## src/rtl/pc_sequencer.sv

```systemverilog
// Fetch-stage program-counter sequencer with branch, jump, call/return and stall.
// The return-address stack is built only when PC_SEQUENCER_RAS_EN is defined.
module pc_sequencer #(
  parameter int unsigned                PC_WIDTH     = 9,
  parameter int unsigned                OFFSET_WIDTH = 9,
  parameter logic [PC_WIDTH-1:0]        RESET_ADDR   = '0,
  parameter int unsigned                RAS_DEPTH    = 4
) (
  input  logic                          clk,
  input  logic                          rst,
  input  logic                          stall,
  input  logic                          take_branch,
  input  logic [OFFSET_WIDTH-1:0]       offset,
  input  logic                          jump,
  input  logic                          call,
  input  logic                          ret,
  input  logic [PC_WIDTH-1:0]           jump_target,
  output logic [PC_WIDTH-1:0]           pc,
  output logic [$clog2(RAS_DEPTH):0]    ras_count,
  output logic                          ras_overflow,
  output logic                          ras_underflow
);

  logic [PC_WIDTH-1:0] pc_next;
  logic [PC_WIDTH-1:0] pc_inc;
  logic [PC_WIDTH-1:0] offset_ext;

  assign pc_inc     = pc + 1'b1;
  assign offset_ext = PC_WIDTH'(signed'(offset));

`ifdef PC_SEQUENCER_RAS_EN
  localparam int unsigned PTR_W = $clog2(RAS_DEPTH);
  localparam int unsigned CNT_W = PTR_W + 1;

  logic [PC_WIDTH-1:0] ras_mem [RAS_DEPTH];
  logic [PTR_W-1:0]    wr_ptr;
  logic [PTR_W-1:0]    top_ptr;
  logic                ras_full;
  logic                ras_empty;
  logic                push;
  logic                pop;
  logic                underflow_set;

  assign top_ptr   = wr_ptr - 1'b1;
  assign ras_full  = (ras_count == CNT_W'(RAS_DEPTH));
  assign ras_empty = (ras_count == '0);

  // NOTE: every output of this block gets a default first so no latch is inferred.
  always_comb begin
    pc_next       = pc_inc;
    push          = 1'b0;
    pop           = 1'b0;
    underflow_set = 1'b0;
    if (stall) begin
      pc_next = pc;
    end else if (ret) begin
      if (!ras_empty) begin
        pc_next = ras_mem[top_ptr];
        pop     = 1'b1;
      end else begin
        underflow_set = 1'b1;
      end
    end else if (call) begin
      pc_next = jump_target;
      push    = 1'b1;
    end else if (jump) begin
      pc_next = jump_target;
    end else if (take_branch) begin
      pc_next = pc + offset_ext;
    end
  end

  // A push onto a full stack overwrites the oldest entry; count saturates.
  always_ff @(posedge clk or posedge rst) begin
    if (rst) begin
      wr_ptr        <= '0;
      ras_count     <= '0;
      ras_overflow  <= 1'b0;
      ras_underflow <= 1'b0;
    end else begin
      if (push) begin
        wr_ptr <= wr_ptr + 1'b1;
        if (ras_full) ras_overflow <= 1'b1;
        else          ras_count    <= ras_count + 1'b1;
      end else if (pop) begin
        wr_ptr    <= top_ptr;
        ras_count <= ras_count - 1'b1;
      end
      if (underflow_set) ras_underflow <= 1'b1;
    end
  end

  // NOTE: stack storage has no reset; entries are only read while ras_count covers them.
  always_ff @(posedge clk) begin
    if (push) ras_mem[wr_ptr] <= pc_inc;
  end
`else
  always_comb begin
    pc_next = pc_inc;
    if (stall) begin
      pc_next = pc;
    end else if (ret) begin
      pc_next = pc_inc;
    end else if (call || jump) begin
      pc_next = jump_target;
    end else if (take_branch) begin
      pc_next = pc + offset_ext;
    end
  end

  assign ras_count     = '0;
  assign ras_overflow  = 1'b0;
  assign ras_underflow = 1'b0;
`endif

  always_ff @(posedge clk or posedge rst) begin
    if (rst) pc <= RESET_ADDR;
    else     pc <= pc_next;
  end

endmodule

```

## config.mk

```make
export PLATFORM = asap7
export DESIGN_NAME = pc_sequencer
export DESIGN_NICKNAME = d
export VERILOG_FILES = /design/src/rtl/pc_sequencer.sv
export SDC_FILE = /design/constraint.sdc
export NUM_CORES = 1
export LEC_CHECK = 0
export BUFFER_PORTS_ARGS = -buffer_cell BUFx2_ASAP7_75t_R
export CAP_MARGIN = 20
export CORE_ASPECT_RATIO = 0.5
export CORE_MARGIN = 3
export CORE_UTILIZATION = 45
export CORNER = TC
export CTS_CLUSTER_DIAMETER = 25
export DETAILED_ROUTE_END_ITERATION = 7
export HOLD_SLACK_MARGIN = 3.0
export PLACE_DENSITY = 0.72
export SLEW_MARGIN = 20
export SYNTH_ARGS = -nofsm -noshare
export SYNTH_HDL_FRONTEND = slang
export SYNTH_SLANG_ARGS = --single-unit
export TNS_END_PERCENT = 30
```

## constraint.sdc

```tcl
# times in ps, capacitances in fF
create_clock -name clk -period 852 [get_ports clk]
set_clock_uncertainty 5 [all_clocks]
set_input_delay 85.2 -clock clk [delete_from_list [all_inputs] [get_ports clk]]
set_output_delay 85.2 -clock clk [all_outputs]
set_load 5 [all_outputs]
```

Yosys cells after proc, flatten, opt, wreduce, memory -nomap -nowiden

Cells that the tools add are included.

Logic and storage cells: 7
Bits in registers: 9
Bits of input ports: 25

Multiplexer cells: 3
Add/subtract/negate cells: 2
Reductions and logical operators: 1

Operator list:

| cell                                                          | number |
|---|---|
| 9-bit 2-to-1 mux                                              | 3 |
| 9-bit by 1-bit adder with 9-bit output, second input constant | 1 |
| 9-bit adder                                                   | 1 |
| 1-bit logical OR                                              | 1 |

Depth between registers and ports, before layout

Gate-level depths: netlist of run 1.

Word-level depth: 4
Mapped depth: 12

Least setup slack after synthesis of run 1

OpenSTA, ideal clock, no wires.

Kind: reg2reg
Start point: register pc[0]
End point: register pc[7]
Path slack: 439.8 ps
Path buffers: 0
Clock period less this slack: 412.2 ps
Stages on the path, launching flop included: 13
Library setup time: 8.5 ps
Arrival: 398.7 ps
Cell sequence: DFFASRHQNx1 > INVx1 > AND2x2 > FAx1 > INVx1 > FAx1 > INVx1 > MAJx2 > AO221x1 > NAND2x1 > XNOR2x2 > AO21x1 > OA211x2

Word-level cells in the longest chain between the ends: 4

Ends and longest elaborated chain:

| item                                                                         | RTL line | text |
|---|---|---|
| from (decl)                                                                  | 18       | `output logic [PC_WIDTH-1:0] pc,` |
| from (signal assigned)                                                       | 118      | `else pc <= pc_next;` |
| 9-bit by 1-bit adder with 9-bit output / 9-bit adder (equally long branches) | 28, 107  |  |
| 9-bit 2-to-1 mux                                                             | 106      | `end else if (take_branch) begin` |
| 9-bit 2-to-1 mux                                                             | 104      | `end else if (call \|\| jump) begin` |
| 9-bit 2-to-1 mux *                                                           | 102      | `end else if (ret) begin` |

Every way passes the cells marked *; elsewhere a longest branch is shown, timed or not.
A chain may end at the register's enable or synchronous reset.

Final worst setup path of run 1

Same ends and word-level chain as after synthesis.

==> flow_metrics.py, run 1 <==
metrics = {
    "run": {
        "maxCapViolCount": 0,
    },
    "finish": {
        "fillers": 234,
        "diodes": 0,
        "seq_area_um2": 3.41,
        "final_nets": 213,
        "multi_input_area_um2": 11.8,
        "regMostFlops": "pc",
        "drive_gt1_share_pct": 43.8,
        "largest_register_ff_count": 9,
        "reg_top3": "pc x9",
        "syn_to_final_growth_pct": 18.3,
    },
    "yosys": {
        "postSynthCellCount": 147,
        "synth_adder_area_share_pct": 6.95,
        "synth_top_area_share_pct": 19.8,
        "synth_simple_gate_area_share_pct": 18.2,
        "syn_area_um2": 17.2,
        "yosys-top-cells-area": "DFFASRHQNx1 20%, XNOR2x2 10%, AO21x1 6.1%, INVx1 5.6%, OA21x2 5.3%",
        "ys.flop_type": "DFFASRHQNx1",
        "synth_top_cell_by_area": "DFFASRHQNx1",
        "ys_seq_elements": 9,
        "synth-xor-area-share_pct": 11.2,
        "ys_seq_area_share_pct": 19.8,
        "avgSynthCellArea_um2": 0.117,
        "ys_types": 33,
        "synth_compound_area_share_pct": 32.2,
        "synth_comb_area_leader": "compound AO/OA/AOI/OAI gates",
        "yosys_warnings": 1,
        "synthArstFlopShare_pct": 100,
    },
    "clocking": {
        "cts_setup_buffers": 0,
        "post_cts_resized": 0,
        "hold_buffers": 0,
        "cts_tree": "built",
        "clk_pin_slew_ps": 19,
        "cts_buffers": 3,
        "root_buffer": "BUFx2",
        "clock_sinks": 9,
        "cts.path.max_buffers": 2,
        "clock_latency_ps": 38,
        "h-tree-depth": 1,
    },
    "routing": {
        "drc": 0,
        "firstDrtPassIters": 6,
        "finalWirelength_um": 443,
        "final_antenna_net_count": 0,
        "routedWlPerCell_um": 2.06,
        "first_iter_violations": 33,
        "vias": 1440,
        "viasPerCell": 6.70,
    },
    "setup_path": {
        "startpoint": "pc[0]",
        "critPathMaxFanout": 5,
        "reg2reg_from": "pc[0]",
        "critical_path_class": "reg -> reg",
        "path_common_cell": "INVx1",
        "crit_arrival_ps": 434,
        "start_kind": "register",
        "cp-end-kind": "register",
        "path_cells": "INVx1 > AND2x2 > FAx1 > INVx1 > FAx1 > INVx1 > MAJx2 > AO221x1 > NAND2x1 > XNOR2x2 > AO21x1 > OA211x2",
        "max_stage_delay_ps": 72,
        "required_ps": 881,
        "reg2reg_setup_slack_ps": 446,
        "cp_slowest_cell": "DFFASRHQNx1",
    },
    "grt": {
        "grt_overflow": 0,
        "grt_start_max_net_pins": 14,
        "grt_pass1_vias": 1335,
        "grt_pass1_wl_um": 673,
        "grt_use_total_pct": 3.46,
    },
    "power": {
        "power_density_nw_per_um2": 3880,
        "p_total_mw": 0.0790,
        "power_leakage_nw": 13.5,
        "ir_drop_uv": 1120,
    },
    "sta": {
        "slew_violations": 0,
        "finalSetupTns_ps": 0,
        "finalCritPeriodShare_pct": 47.6,
        "slew_headroom_pct": 74.5,
        "fmax_mhz": 2460,
        "hold_viol_final": 0,
        "rsz0062_at_grt": "false",
        "min_period_ps": 406,
        "setup_viol": 0,
        "worst_slew_pin_slew_ps": 81.5,
    },
    "floorplan": {
        "ioPinCount": 39,
        "die_area_um2": 153,
        "core_um2": 35.2,
        "row_count": 15,
        "initial_utilization_pct": 48.9,
        "chipHeight_um": 10.4,
        "die_w_um": 14.7,
    },
    "hold_path": {
        "holdCritPathClass": "in -> async",
    },
    "placed_design": {
        "place.gp.congestion": 0.571,
        "io_buffers": 33,
        "dp.final_hpwl_um": 387,
    },
    "outcome": {
        "run_status": "completed",
    },
}
[per-stage QoR]
step	area [µm²]	hold WS (ps)	setup slack (ps)	cells	utilization, %
global placement	20.1	58.8	446	211	57.0
CTS	20.4	55.4	449	215	57.8
finish	20.4	55.7	446	215	57.8
floorplan	17.7	55.6	440	159	-
global route	20.4	57.6	433	215	57.8
detailed placement	20.1	59.3	444	211	57.0
[cell type report]
class	count	share of cell area, %
Multi-Input combinational cell	103	58.0
Tie cell	14	3.01
Inverter	22	4.73
Timing Repair Buffer	33	11.8
Tap cell	30	4.30
Sequential cell	9	16.8
Clock buffer	4	1.43
[Yosys cell counts, types with 4 or more instances]
master	instances
AO221x1	4
INVx1	22
DFFASRHQNx1	9
AND2x2	6
OA21x2	9
OA211x2	4
BUFx2	6
NAND2x1	9
AO21x1	12
OAI21x1	4
XNOR2x2	11
MAJx2	6
OR3x1	8
[critical path: cells and delay by family (launching register included)]
| kind | cells | cell delay (ps) |
|---|---|---|
| buf+inv | 3 | 63 |
| simple gates | 2 | 44 |
| xor+xnor | 1 | 36 |
| compound gates | 3 | 85 |
| fa+ha+maj | 3 | 96 |
| flops | 1 | 72 |
[report_power, final]
| group | internal, mW | switching (mW) | leakage (nW) |
|---|---|---|---|
| Combinational | 0.0251 | 0.0254 | 11.5 |
| Sequential | 0.0149 | 0.00465 | 1.65 |
| Clock | 0.00474 | 0.00433 | 0.273 |
| Total | 0.0447 | 0.0343 | 13.5 |
[worst paths after layout]
kind / end / cells past startpoint
max in group asynchronous: pc[4] / 2
worst max-delay path: pc[7] / 12
worst min register to register: pc[1] / 1
min in group clk: pc[1] / 1
worst max register to register: pc[7] / 12
worst min-delay path: pc[5] / 2
[layer usage]
| layer | routed length (µm) | global-route usage [%] | vias to the layer above |
|---|---|---|---|
| M1 | - | - | 559 |
| M2 | 157 | 7.26 | 762 |
| M3 | 172 | 5.38 | 95 |
| M4 | 76 | 2.66 | 24 |
| M5 | 37 | 1.93 | 0 |
| M6 | 0 | 0 | 0 |
| M7 | 0 | 0 | - |
[cell families (layout without fill, tap and decap cells)]
family / Yosys count / in the layout
compound gates: 48 / 48
xor+xnor: 12 / 12
fa+ha+maj: 8 / 8
buf+inv: 33 / 59
flops: 9 / 9
other cells: 2 / 14
simple gates: 35 / 35
[placed cells by master, fill, tap and decap left out, drive strengths merged, types with 3 or more instances in the layout]
cell,n
NOR2,3
AO22,3
MAJ,6
AO221,4
OA21,9
NAND2,9
AO21,12
OR2,4
TIELO,5
DFFASRHQN,9
INV,22
BUF,37
AND2,6
AOI22,3
OA211,4
AOI21,3
TIEHI,9
OAI21,4
XNOR2,11
OR3,9
Note: power is estimated with default switching activity, not from simulation.
==> inputs of run 2 (changes only) <==
--- a/config.mk
+++ b/config.mk
@@ -5,6 +5,7 @@
 export SDC_FILE = /design/constraint.sdc
 export NUM_CORES = 1
 export LEC_CHECK = 0
+export ABC_AREA = 1
 export BUFFER_PORTS_ARGS = -buffer_cell BUFx2_ASAP7_75t_R
 export CAP_MARGIN = 20
 export CORE_ASPECT_RATIO = 0.5
==> constraint.sdc (replaced) <==
# times in ps, capacitances in fF
create_clock -name clk -period 390 [get_ports clk]
set_clock_uncertainty 5 [all_clocks]
set_input_delay 39 -clock clk [delete_from_list [all_inputs] [get_ports clk]]
set_output_delay 39 -clock clk [all_outputs]
set_load 5 [all_outputs]
==> run 2 against run 1 <==
Effect of this change:
- critical path depth is 1 lower
- final cell count up 9.8%
- non-clock buffer count up 2
- worst setup slack lost 380 ps
- synthesized area is 9.2% higher
- global-route usage is 0.063 points lower
- sequential share of layout area down 1.5 points
- sequential power rose by 89%
- total power up 110%
- synthesized cell count up 10%
- critical endpoint is now pc[5]
- highest routed layer unchanged
==> flow_metrics.py, run 2 <==
metrics = {
    "clocking": {
        "root_buffer": "BUFx2",
        "cts_setup_buffers": 0,
        "h-tree-depth": 1,
        "post_cts_resized": 0,
        "clock_latency_ps": 39,
        "cts_buffers": 3,
        "cts_tree": "built",
        "hold_buffers": 0,
        "cts.path.max_buffers": 2,
        "clk_pin_slew_ps": 20,
        "clock_sinks": 9,
    },
    "sta": {
        "setup_ws_ps": 62.1,
        "rsz0062_at_grt": "false",
        "finalCritPeriodShare_pct": 84.1,
        "setup_viol": 0,
        "finalSetupTns_ps": 0,
        "fmax_mhz": 3050,
        "hold_viol_final": 0,
        "slew_headroom_pct": 67.6,
        "slew_violations": 0,
        "min_period_ps": 328,
        "holdWs_ps": 8.82,
        "worst_slew_pin_slew_ps": 104,
    },
    "yosys": {
        "synth.most_common_cell": "AO21x1",
        "ys.flop_type": "DFFASRHQNx1",
        "postSynthCellCount": 162,
        "synth_common_cells": "20 x AO21x1, 19 x INVx1, 16 x OAI21x1",
        "yosys-top-cells-area": "DFFASRHQNx1 18%, OAI21x1 9.9%, AO21x1 9.3%, AOI21x1 8.7%, XOR2x2 8.5%",
        "ys_types": 32,
        "syn_area_um2": 18.8,
        "yosys_warnings": 1,
        "ys_seq_elements": 9,
        "ys_seq_area_share_pct": 18.2,
        "synthArstFlopShare_pct": 100,
        "synth_top_area_share_pct": 18.2,
        "synth_top_cell_by_area": "DFFASRHQNx1",
        "avgSynthCellArea_um2": 0.116,
    },
    "power": {
        "swShare_pct": 48.7,
        "p_total_mw": 0.164,
        "power_leakage_nw": 14.5,
        "power_frac_seq_pct": 22.5,
        "ir_drop_uv": 1790,
        "clock_power_share_pct": 12.5,
        "p_sw_mw": 0.0798,
        "power_density_nw_per_um2": 7340,
        "p_comb_share_pct": 65.0,
        "p_int_mw": 0.0842,
    },
    "setup_path": {
        "reg2reg_from": "pc[1]",
        "startpoint": "pc[1]",
        "path_cells": "INVx1 > FAx1 > INVx1 > FAx1 > INVx1 > OAI21x1 > AOI21x1 > XOR2x2 > AO21x1 > AO21x1 > OAI21x1",
        "timing.rr.end": "pc[5]",
        "required_ps": 405,
        "cp-end-kind": "register",
        "critPathMaxFanout": 2,
        "start_kind": "register",
        "max_stage_delay_ps": 62,
        "crit_arrival_ps": 343,
        "critical_path_class": "reg -> reg",
        "cp_slowest_cell": "DFFASRHQNx1",
        "critPathBufInv": 3,
        "path_common_cell": "INVx1",
        "path_delay_family": "compound AO/OA/AOI/OAI gates",
        "rr_worst_depth": 11,
        "reg2reg_setup_slack_ps": 62,
    },
    "floorplan": {
        "initial_utilization_pct": 48.0,
        "chipHeight_um": 10.6,
        "die_area_um2": 160,
        "ioPinCount": 39,
        "core_um2": 39.2,
        "row_count": 16,
        "die_w_um": 15.1,
    },
    "routing": {
        "viasPerCell": 6.39,
        "first_iter_violations": 21,
        "routedWlPerCell_um": 1.87,
        "vias": 1509,
        "final_antenna_net_count": 0,
        "firstDrtPassIters": 3,
        "finalWirelength_um": 442,
        "drc": 0,
    },
    "placed_design": {
        "io_buffers": 33,
        "placed_area_um2": 22.0,
        "dp.final_hpwl_um": 398,
        "dp_slack_ps": 56.4,
        "place.gp.congestion": 0.538,
    },
    "finish": {
        "reg_top3": "pc x9",
        "final_cell_mix": "37 x BUFx2, 20 x AO21x1, 19 x INVx1",
        "final_nets": 232,
        "regMostFlops": "pc",
        "largest_register_ff_count": 9,
        "fin_area_um2": 22.3,
        "drive_gt1_share_pct": 36.8,
        "fillers": 233,
        "final_common_cell": "BUFx2",
        "syn_to_final_growth_pct": 18.8,
        "diodes": 0,
    },
    "grt": {
        "grt_pass1_vias": 1488,
        "grt_start_max_net_pins": 11,
        "grt_use_total_pct": 3.40,
        "grt_overflow": 0,
        "grt_pass1_wl_um": 695,
    },
    "outcome": {
        "run_status": "completed",
    },
    "run": {
        "maxCapViolCount": 0,
    },
    "hold_path": {
        "holdCritPathClass": "in -> async",
    },
}
-- run 2: changes by cell type after synthesis, moves of 4 or more --
cell,previous run,this run
OA21x2,9,3
XOR2x2,1,10
AOI21x1,3,14
OR3x1,8,0
NOR2x1,3,13
XNOR2x2,11,3
AO221x1,4,0
MAJx2,6,0
OAI21x1,4,16
INVx2,0,6
AO21x1,12,20
-- run 2: kinds of logic after synthesis --
logic type	Yosys count	share of synthesized area, %
compound gates	60	34.5
xor+xnor	14	12.0
fa+ha+maj	2	2.17
buf+inv	35	10.9
flops	9	18.2
other cells	2	0.465
simple gates	40	21.8
-- run 2: stage by stage --
| stage | util [%] | instances |
|---|---|---|
| floorplan | - | 174 |
| global placement | 56.3 | 232 |
| detailed placement | 56.3 | 232 |
| CTS | 57.0 | 236 |
| global route | 57.0 | 236 |
| finish | 57.0 | 236 |
-- run 2: worst max path at each step --
stage / endpoint / cells past startpoint / slack, ps
after detailed placement: pc[5] / 13 / 56
after CTS: pc[5] / 11 / 60
after global placement: pc[5] / 13 / 62
final: pc[5] / 11 / 62
after global routing: pc[5] / 11 / 47
after floorplan: pc[5] / 12 / 19
-- run 2: layer usage --
layer / track usage [%] / wire (µm) / vias to the layer above
M1: - / - / 586
M2: 6.64 / 145 / 794
M3: 5.86 / 185 / 98
M4: 1.35 / 48 / 31
M5: 2.98 / 63 / 0
M6: 0 / 0 / 0
M7: 0 / 0 / -
-- run 2: final cells by class --
type,count,area [µm²],share of cell area [%]
multi-input cells,116,13.3,59.3
inverters,26,1.25,5.61
clock buffers,4,0.292,1.31
flip-flops and latches,9,3.41,15.3
well taps,32,0.933,4.18
tie cells,14,0.612,2.74
repair buffers,35,2.58,11.6
-- run 2: power by group through the flow --
stage | clock network (mW) | logic [mW] | registers (mW)
global route | 0.0213 | 0.112 | 0.0374
finish | 0.0204 | 0.107 | 0.0369
floorplan | 0 | 0.0932 | 0.0356
CTS | 0.0206 | 0.108 | 0.0370
detailed placement | 0 | 0.107 | 0.0375
global placement | 0 | 0.106 | 0.0375
==> inputs of run 3 (changes only) <==
--- a/config.mk
+++ b/config.mk
@@ -5,7 +5,7 @@
 export SDC_FILE = /design/constraint.sdc
 export NUM_CORES = 1
 export LEC_CHECK = 0
-export ABC_AREA = 1
+export ABC_AREA = 0
 export BUFFER_PORTS_ARGS = -buffer_cell BUFx2_ASAP7_75t_R
 export CAP_MARGIN = 20
 export CORE_ASPECT_RATIO = 0.5
@@ -15,7 +15,7 @@
 export CTS_CLUSTER_DIAMETER = 25
 export DETAILED_ROUTE_END_ITERATION = 7
 export HOLD_SLACK_MARGIN = 3.0
-export PLACE_DENSITY = 0.72
+export PLACE_DENSITY = 0.75
 export SLEW_MARGIN = 20
 export SYNTH_ARGS = -nofsm -noshare
 export SYNTH_HDL_FRONTEND = slang
==> constraint.sdc (replaced) <==
# times in ps, capacitances in fF
create_clock -name clk -period 270 [get_ports clk]
set_clock_uncertainty 5 [all_clocks]
set_input_delay 27 -clock clk [delete_from_list [all_inputs] [get_ports clk]]
set_output_delay 27 -clock clk [all_outputs]
set_load 5 [all_outputs]
==> run 3 against run 2 <==
Effect of this change:
- the run now ends with negative setup slack unresolved
- total power up 75%
- design area increased by 2.3%
- sequential power is 53% higher
- clock-buffer cell count did not move
- maximum frequency shrank 8.2%
- sequential share of layout area is 0.35 points lower
- critical path type unchanged
==> flow_metrics.py, run 3 (synthesized netlist as in run 1, its figures left out) <==
metrics = {
    "finish": {
        "fillers": 220,
        "drive_gt1_share_pct": 51.6,
        "multi_input_area_um2": 11.9,
        "regMostFlops": "pc",
        "syn_to_final_growth_pct": 32.9,
        "diodes": 0,
        "final_cell_mix": "38 x BUFx2, 27 x BUFx3, 21 x INVx1",
        "final_nets": 241,
        "reg_top3": "pc x9",
        "final_common_cell": "BUFx2",
        "seq_area_um2": 3.41,
        "largest_register_ff_count": 9,
    },
    "sta": {
        "slew_violations": 0,
        "fmax_mhz": 2800,
        "slew_headroom_pct": 73.9,
        "min_period_ps": 357,
        "setup_ws_ps": -87.0,
        "worst_slew_pin_slew_ps": 83.4,
        "rsz0062_at_grt": "true",
        "finalCritPeriodShare_pct": 132,
        "hold_viol_final": 0,
        "setup_viol": 7,
        "finalSetupTns_ps": -465,
    },
    "floorplan": {
        "chipHeight_um": 10.4,
        "die_w_um": 14.7,
        "ioPinCount": 39,
        "row_count": 15,
        "initial_utilization_pct": 48.9,
        "core_um2": 35.2,
        "die_area_um2": 153,
    },
    "clocking": {
        "clock_sinks": 9,
        "cts_buffers": 3,
        "h-tree-depth": 1,
        "cts_tree": "built",
        "clk_pin_slew_ps": 18,
        "cts.path.max_buffers": 2,
        "clock_latency_ps": 39,
        "root_buffer": "BUFx2",
    },
    "routing": {
        "finalWirelength_um": 491,
        "route.top_layer_used": "M5",
        "final_antenna_net_count": 0,
        "m2_length_um": 168,
        "firstDrtPassIters": 4,
        "dr_wl_m3_um": 202,
        "first_iter_violations": 61,
        "viasPerCell": 6.52,
        "drc": 0,
        "vias": 1585,
        "wl_m4_um": 72,
        "routedWlPerCell_um": 2.02,
    },
    "placed_design": {
        "place.gp.congestion": 0.578,
        "dp_slack_ps": -92.5,
        "io_buffers": 33,
        "dp.final_hpwl_um": 428,
    },
    "power": {
        "ir_drop_uv": 3050,
        "power_density_nw_per_um2": 12600,
        "p_total_mw": 0.288,
        "power_leakage_nw": 16.7,
    },
    "setup_path": {
        "crit_arrival_ps": 375,
        "required_ps": 288,
        "reg2reg_from": "pc[0]",
        "critPathMaxFanout": 4,
        "start_kind": "register",
        "timing.rr.end": "pc[8]",
        "critical_path_class": "reg -> reg",
        "cp-end-kind": "register",
        "rr_worst_depth": 11,
        "cp-endpoint": "pc[8]",
        "startpoint": "pc[0]",
        "reg2reg_setup_slack_ps": -87,
    },
    "grt": {
        "grt_use_total_pct": 3.87,
        "grt_pass1_vias": 1539,
        "grt_pass1_wl_um": 745,
        "grt_overflow": 0,
        "grt_start_max_net_pins": 14,
    },
    "outcome": {
        "run_status": "finished, violations left",
        "violations": "negative setup slack",
    },
    "run": {
        "maxCapViolCount": 0,
    },
    "hold_path": {
        "holdCritPathClass": "in -> reg",
    },
}
[run 3: cell types whose count changed in the layout (fill, tap and decap cells not counted), sizes merged, moves of 8 or more]
cell,previous run,this run
AO21,20,12
AOI21,14,3
BUF,39,65
NOR2,15,3
OAI21,16,4
OR3,0,9
XNOR2,3,11
XOR2,11,1
[run 3: layout make-up]
cell class	instances	share of cell area (%)
Tap cell	30	3.83
Multi-Input combinational cell	103	51.8
Inverter	22	4.27
Sequential cell	9	14.9
Tie cell	14	2.68
Timing Repair Buffer	61	21.2
Clock buffer	4	1.28
[run 3: worst min path at each step]
stage	slack (ps)	startpoint	cells past startpoint	endpoint
global route	9	stall	2	pc[3]
floorplan	20	rst	1	pc[0]
global placement	42	rst	2	pc[3]
finish	11	stall	2	pc[3]
detailed placement	43	rst	2	pc[3]
CTS	8	stall	2	pc[3]
[run 3: report_power, final]
group,internal [mW],switching (mW)
registers,0.0468,0.00971
logic,0.108,0.0934
clock network,0.0150,0.0145
[run 3: layer usage]
metal,global-route usage (%),vias up
M2,7.49,842
M4,2.66,24
M3,6.34,104
M7,0,-
M6,0,0
M5,2.77,0
M1,-,615
[run 3: what timing repair did]
item                       4_1_cts  5_1_grt
hold endpoints to repair         9        0
gates resized for setup          0        0
setup endpoints to repair        7        7
setup buffers                    1        1
hold buffers                     1        0
pin swaps                       10        0
[run 3: critical path, stage by stage (launching register included)]
cell         delay (ps)
DFFASRHQNx1          67
INVx2                15
AND2x4               21
FAx1                 19
BUFx3                25
BUFx3                17
MAJx2                26
MAJx2                33
OA211x2              35
XNOR2x2              29
AO221x1              26
AO22x1               22
[run 3: metrics by stage]
stage / util, % / hold slack (ps) / std cells / cell area, µm²
2_1_floorplan: - / 19.6 / 159 / 17.8
3_3_place_gp: 63.4 / 42.3 / 236 / 22.3
4_1_cts: 64.7 / 8.09 / 242 / 22.8
5_1_grt: 64.9 / 9.07 / 243 / 22.9
3_5_place_dp: 63.4 / 43.4 / 236 / 22.3
6_report: 64.9 / 10.6 / 243 / 22.9
